## src/rtl/matriz_loader.sv

```systemverilog
// Streams N*N elements row-major into a packed DIM x DIM matrix register.
// Define MATRIZ_LOADER_CLEAR_EN to zero the whole matrix on each accepted start.
module matriz_loader #(
    parameter int ELEM_W = 8,
    parameter int DIM    = 5
) (
    input  logic                      clk,
    input  logic                      rst,
    input  logic [2:0]                size,
    input  logic                      start,
    input  logic [ELEM_W-1:0]         in_data,
    input  logic                      in_valid,
    output logic                      in_ready,
    output logic [DIM*DIM*ELEM_W-1:0] matriz_out,
    output logic                      out_valid,
    input  logic                      out_ack,
    output logic                      busy,
    output logic                      err
);

    typedef enum logic [1:0] {
        IDLE,
        LOAD,
        DONE
    } state_t;

    localparam logic [2:0] DIM_L = 3'(DIM);

    state_t     state;
    state_t     state_nx;
    logic [2:0] n;
    logic [2:0] row;
    logic [2:0] col;
    logic       size_ok;
    logic       accept;
    logic       hs;
    logic       last;

    assign size_ok = (size >= 3'd2) && (size <= DIM_L);
    assign accept  = (state == IDLE) && start && size_ok;
    assign hs      = (state == LOAD) && in_valid;
    assign last    = (row == n - 3'd1) && (col == n - 3'd1);

    assign in_ready  = (state == LOAD);
    assign out_valid = (state == DONE);
    assign busy      = (state != IDLE);

    always_ff @(posedge clk or posedge rst) begin
        if (rst) begin
            state <= IDLE;
        end else begin
            state <= state_nx;
        end
    end

    always_comb begin
        state_nx = state;
        case (state)
            IDLE: if (accept) state_nx = LOAD;
            LOAD: if (hs && last) state_nx = DONE;
            DONE: if (out_ack) state_nx = IDLE;
            default: state_nx = IDLE;
        endcase
    end

    always_ff @(posedge clk or posedge rst) begin
        if (rst) begin
            n          <= '0;
            row        <= '0;
            col        <= '0;
            err        <= 1'b0;
            matriz_out <= '0;
        end else begin
            err <= (state == IDLE) && start && !size_ok;
            if (accept) begin
                n   <= size;
                row <= '0;
                col <= '0;
`ifdef MATRIZ_LOADER_CLEAR_EN
                matriz_out <= '0;
`else
                matriz_out <= matriz_out;
`endif
            end
            if (hs) begin
                // Only the addressed (row,col) slot is written; others hold.
                for (int i = 0; i < DIM; i++) begin
                    for (int j = 0; j < DIM; j++) begin
                        if (row == 3'(i) && col == 3'(j)) begin
                            matriz_out[i*DIM*ELEM_W + j*ELEM_W +: ELEM_W] <= in_data;
                        end
                    end
                end
                if (col == n - 3'd1) begin
                    col <= '0;
                    row <= row + 3'd1;
                end else begin
                    col <= col + 3'd1;
                end
            end
        end
    end

endmodule
```

## config.mk

```make
export PLATFORM = ihp-sg13g2
export DESIGN_NAME = matriz_loader
export DESIGN_NICKNAME = d
export VERILOG_FILES = /design/src/rtl/matriz_loader.sv
export SDC_FILE = /design/constraint.sdc
export NUM_CORES = 1
export LEC_CHECK = 0
export CORE_MARGIN = 25
export CORE_UTILIZATION = 55
export DETAILED_ROUTE_END_ITERATION = 6
export DONT_BUFFER_PORTS = 1
export PLACE_DENSITY = 0.79
export SLEW_MARGIN = 10
export SYNTH_ARGS = -nofsm -noshare
export SYNTH_HDL_FRONTEND = slang
export SYNTH_SLANG_ARGS = --single-unit
```

## constraint.sdc

```tcl
create_clock -name clk -period 4.9 [get_ports clk]
set_clock_uncertainty 0.05 [all_clocks]
set_input_delay 0 -clock clk [delete_from_list [all_inputs] [get_ports clk]]
set_output_delay 0 -clock clk [all_outputs]
set_load 0.05 [all_outputs]
```

==> qor.yml, run 1 <==
drt:
  drtIter0Drc: 221
  firstDrtPassIters: 4
  wirelength_um: 34700
  drtAntennaViolNets: 0
  drc: 0
  post_drt_wl_per_cell_um: 54.0
  avgViaCountPerCell: 7.44
  vias: 4781
global_routing:
  grt_pass1_wl_um: 46500
  grt_pass1_vias: 4899
  grt_overflow_total: 0
  grtUsageTotal_pct: 8.86
  grt_max_degree: 26
  grt_antenna_before_repair: 0
finish:
  multi_input_area_um2: 4650
  final_layout_size_suffix_gt1_share_pct: 6.84
  n_fill_cell: 1207
  insertedDiodeCount: 0
  fin_nets: 659
  area_growth_pct: 9.72
  seqCellArea_um2: 10400
floorplanning:
  core_um2: 28000
  tap_cells: 0
  die_y_um: 219
  die_area_um2: 48100
  start_util_pct: 56.3
  fp.dieW_um: 219
  pin_count: 220
  placementRows: 44
worst_setup_path:
  worstPathArrival_ns: 1.83
  r2r_cells: 5
  cp-end-kind: "flip-flop"
  crit_chain: "buf_1 -> nor2b_1 -> and2_1 -> nand4_1 -> mux2_1"
  worstPathMaxFanout: 8
  critical_path_class: "reg2reg"
  cp-start-kind: "flip-flop"
  slowest_delay_ns: 0.61
  critPathSlowestCell: "nand4_1"
  required_ns: 5.02
outcome:
  status: "completed"
yosys:
  synthesis.area_per_instance_um2: 27.0
  synth_flop_cell: "dfrbpq_1"
  synth_cells: 585
  synth_nets: 601
  synth_area_um2: 15800
  yosysSeqAreaShare_pct: 65.9
  synth_common_cells: "212 x dfrbpq_1, 203 x mux2_1, 26 x buf_1"
  synth_area_leaders: "dfrbpq_1 66%, mux2_1 23%, buf_4 1.7%"
  ys.warnings.count: 1
  synth_top_area_share_pct: 65.9
  yosysMostFrequentCell: "dfrbpq_1"
  yosysTopAreaCell: "dfrbpq_1"
  ys_types: 30
  synth_seq_cells: 212
cts:
  cts_tree: "built"
  htreeDepth: 2
  clk_pin_slew_worst_paths_ns: 0.03
  cts_buffer_depth: 3
  cts_inserted_buffers: 32
  cts_resized: 0
  clk_latency_ns: 0.30
  cts-root-buf: "buf_8"
  cts.sinks: 212
sta:
  drv_slew: 0
  period_minus_slack_ns: 1.71
  post-route-period-util_pct: 34.8
  setup_violations: 0
  hold_viol: 0
  worstMarginPinSlew_ns: 0.713
  drv_fanout: 0
  relSlewSlack_pct: 71.6
  setup_tns_ns: 0
  fmax_mhz: 586
  grt_setup_unrepaired: "false"
  hold_slack_ns: 0.169
min_path:
  worstHoldPathType: "in2reg"
  hold_depth: 3
pwr:
  power_density_nw_per_um2: 372
  vdd_ir_drop_max_mv: 5.71
  power.leakage_nw: 817
placed_design:
  place.port_buffers: 0
  hpwlAfterDp_um: 24200
  routabilityCongestion: 0.563
flow_run:
  drv_cap: 0
-- cell usage in the layout (no fill, tap or decap) --
cell type / Yosys / routed
dfrbpq_1: 212 / 212
mux2_1: 203 / 203
buf_1: 26 / 67
buf_16: 0 / 28
nand2_1: 25 / 25
dlygate4sd3_1: 0 / 19
inv_1: 10 / 10
and2_1: 10 / 10
o21ai_1: 8 / 8
nor2b_1: 6 / 6
nor3_1: 5 / 5
nand3_1: 5 / 5
xnor2_1: 5 / 5
nor2_1: 5 / 5
buf_8: 3 / 5
nor4_2: 4 / 4
and3_1: 3 / 3
a21o_1: 3 / 3
inv_2: 2 / 2
nor2b_2: 2 / 2
a221oi_1: 2 / 2
xor2_1: 2 / 2
nand2b_1: 2 / 2
nand4_1: 2 / 2
a21oi_1: 2 / 2
nand2b_2: 1 / 1
nor3_2: 1 / 1
nor4_1: 1 / 1
or3_1: 1 / 1
a22oi_1: 1 / 1
inv_4: 0 / 1
-- through the flow --
stage	cell area (um2)	utilization (%)	total power, mW	worst slack, ns	instances
3_3_place_gp	15400	54.8	5.01	3.22	558
2_1_floorplan	15800	-	4.83	1.05	585
3_5_place_dp	15400	54.8	5.06	3.20	558
5_1_grt	17300	61.7	6.63	3.07	643
6_report	17300	61.7	6.44	3.19	643
4_1_cts	17100	60.9	6.46	3.21	611
-- report_power, final --
group	switching, mW	internal (mW)
registers	1.27	3.17
logic	0.247	0.376
clock network	0.474	0.902
-- area by class of cell --
class / count / area share [%]
sequential: 212 / 60.0
multi-input combinational: 299 / 26.9
clock buffer: 33 / 8.02
timing repair buffer: 86 / 4.60
inverter: 12 / 0.398
clock inverter: 1 / 0.0629
-- per-layer routing --
| metal | wire, um | part of all wire (%) | GRT usage [%] | up-vias |
|---|---|---|---|---|
| Metal1 | - | - | - | 2300 |
| Metal2 | 17700 | 51 | 21.5 | 2402 |
| Metal3 | 16400 | 47 | 14.6 | 79 |
| Metal4 | 584 | 1.7 | 0.0458 | 0 |
| Metal5 | 0 | 0 | 0 | - |
-- final timing paths --
check / slack (ns) / start / to
worst max register to register: 3.19 / row[1]$_DFF_PP0_ / matriz_out[70]$_DFFE_PP0P_
max in group asynchronous: 3.25 / rst / err$_DFF_PP0_
worst min register to register: 0.36 / col[2]$_DFFE_PP0P_ / col[2]$_DFFE_PP0P_
worst min-delay path: 0.17 / size[2] / n[2]$_DFFE_PP0P_
min in group asynchronous: 0.34 / rst / matriz_out[12]$_DFFE_PP0P_
worst max-delay path: 3.19 / row[1]$_DFF_PP0_ / matriz_out[70]$_DFFE_PP0P_
-- cell families after synthesis --
family | count (synthesis) | share of synthesized area, %
AND/OR/NAND/NOR | 73 | 4.43
flip-flops | 212 | 65.9
multiplexers | 203 | 23.4
XOR/XNOR | 7 | 0.644
AO/OA/AOI/OAI | 16 | 1.07
buffers and inverters | 74 | 4.64
-- timing repair --
action	4_1_cts	5_1_grt
endpoints found under the setup margin	0	0
hold endpoints to repair	214	0
setup buffers	0	0
hold buffers	19	0
-- registers in the layout, summed over array words and instances, names as in the netlist --
register / count
matriz_out: 200
col: 3
n: 3
row: 3
state: 2
err: 1
-- worst max-delay path: cells and delay by family (launching register included) --
family / cells / cell delay [ns]
flops: 1 / 0.21
mux: 1 / 0.26
buf+inv: 1 / 0.14
simple gates: 3 / 0.92
Power figures use the tool's default switching activity.
==> inputs of run 2 (changes only) <==
clock period = 1.7 ns   (was 4.9 ns; I/O delays follow)
==> qor.yml, run 2 (synthesized netlist as in run 1, its figures left out) <==
finish:
  largest_register_ffs: 200
  seqCellArea_um2: 10400
  final_layout_size_suffix_gt1_share_pct: 7.69
  insertedDiodeCount: 0
  multi_input_area_um2: 4660
  final_common_cell: "dfrbpq_1"
  finalNonFillerCells: 676
  layout_common_cells: "212 x dfrbpq_1, 203 x mux2_1, 94 x buf_1"
  finish.instance_area_um2: 17600
  final_util_pct: 62.7
  area_growth_pct: 11.4
  n_fill_cell: 1182
  regMostFlops: "matriz_out"
  fin_nets: 692
drt:
  drtAntennaViolNets: 0
  routed-wl-metal4_um: 571
  dr_wl_metal3_um: 16300
  avgViaCountPerCell: 7.28
  wl_metal2_um: 18700
  firstDrtPassIters: 5
  drtIter0Drc: 292
  wirelength_um: 35600
  vias: 4922
  drc: 0
  post_drt_wl_per_cell_um: 52.7
pwr:
  power.leakage_nw: 806
  fin_total_pwr_mw: 18.7
  power_density_nw_per_um2: 1060
  vdd_ir_drop_max_mv: 16.9
worst_setup_path:
  critical_path_class: "reg2reg"
  cp-end-kind: "flip-flop"
  cp-startpoint: "state[0]$_DFFE_PP0P_"
  required_ns: 1.83
  cp-start-kind: "flip-flop"
  r2r-start: "state[0]$_DFFE_PP0P_"
  worstPathArrival_ns: 1.72
  worstPathMaxFanout: 7
sta:
  setup_violations: 0
  setup_tns_ns: 0
  fmax_mhz: 630
  drv_fanout: 0
  worstMarginPinSlew_ns: 0.387
  post-route-period-util_pct: 93.3
  hold_viol: 0
  period_minus_slack_ns: 1.59
  drv_slew: 0
  relSlewSlack_pct: 84.5
floorplanning:
  tap_cells: 0
  pin_count: 220
  placementRows: 44
  die_area_um2: 48100
  fp.dieW_um: 219
  start_util_pct: 56.3
  core_um2: 28000
  die_y_um: 219
cts:
  cts_inserted_buffers: 32
  clk_pin_slew_worst_paths_ns: 0.03
  cts_tree: "built"
  cts-root-buf: "buf_8"
  cts_buffer_depth: 3
  cts.sinks: 212
  htreeDepth: 2
  clk_latency_ns: 0.30
placed_design:
  place.port_buffers: 0
  place_inst: 588
  hpwlAfterDp_um: 24900
  routabilityCongestion: 0.584
  dpl-instance-area_um2: 15600
flow_run:
  drv_cap: 0
global_routing:
  grt_pass1_wl_um: 47700
  grt_antenna_before_repair: 0
  grtUsageTotal_pct: 9.10
  grt_max_degree: 26
  grt_pass1_vias: 5056
  grt_overflow_total: 0
outcome:
  status: "completed"
min_path:
  min_from: "in_valid"
  worstHoldPathType: "in2reg"
run 2: changes by cell type in the layout (fill, tap and decap cells not counted), sizes merged:
cell	delta
buf	+33
run 2: final timing paths:
path                                               end  slack (ns)  depth (start not counted)
max                                   n[1]$_DFFE_PP0P_        0.11                          6
min                        matriz_out[168]$_DFFE_PP0P_        0.15                          5
max reg2reg                           n[1]$_DFFE_PP0P_        0.11                          6
min in group asynchronous   matriz_out[64]$_DFFE_PP0P_        0.24                          2
min reg2reg                         col[1]$_DFFE_PP0P_        0.36                          2
max in group asynchronous  matriz_out[126]$_DFFE_PP0P_        0.64                          5
run 2: timing repair:
item                                    CTS  global route
hold endpoints to repair                215             0
resized for setup                         0             1
hold buffers                             19             0
endpoints found under the setup margin    0             1
setup buffers                             0             0
run 2: critical path, stage by stage (launching register included):
cell           delay [ns]
dfrbpq_1             0.23
nor2_2               0.13
nand2_1              0.15
o21ai_1              0.11
dlygate4sd3_1        0.39
nand2_1              0.04
dlygate4sd3_1        0.37
run 2: final cells by class:
class | count | area share (%)
inverters | 12 | 0.424
clock buffers | 33 | 7.90
flip-flops and latches | 212 | 59.1
clock inverters | 1 | 0.0620
multi-input cells | 299 | 26.5
repair buffers | 119 | 5.96
run 2: metal layers:
layer   GRT usage, %  share of wire (%)
Metal3          14.3                 46
Metal4        0.0183                1.6
Metal2          23.0                 53
Metal5             0              0.070
run 2: report_power, final:
group          switching [mW]  internal, mW
sequential               3.72          9.14
clock                    1.38          2.60
combinational           0.726          1.10
run 2: stage by stage:
stage	hold WS, ns	setup slack [ns]
6_report	0.146	0.114
5_1_grt	0.142	-0.00539
4_1_cts	0.117	0.0110
3_5_place_dp	0.0367	0.209
3_3_place_gp	0.0374	0.283
2_1_floorplan	0.0316	0.484
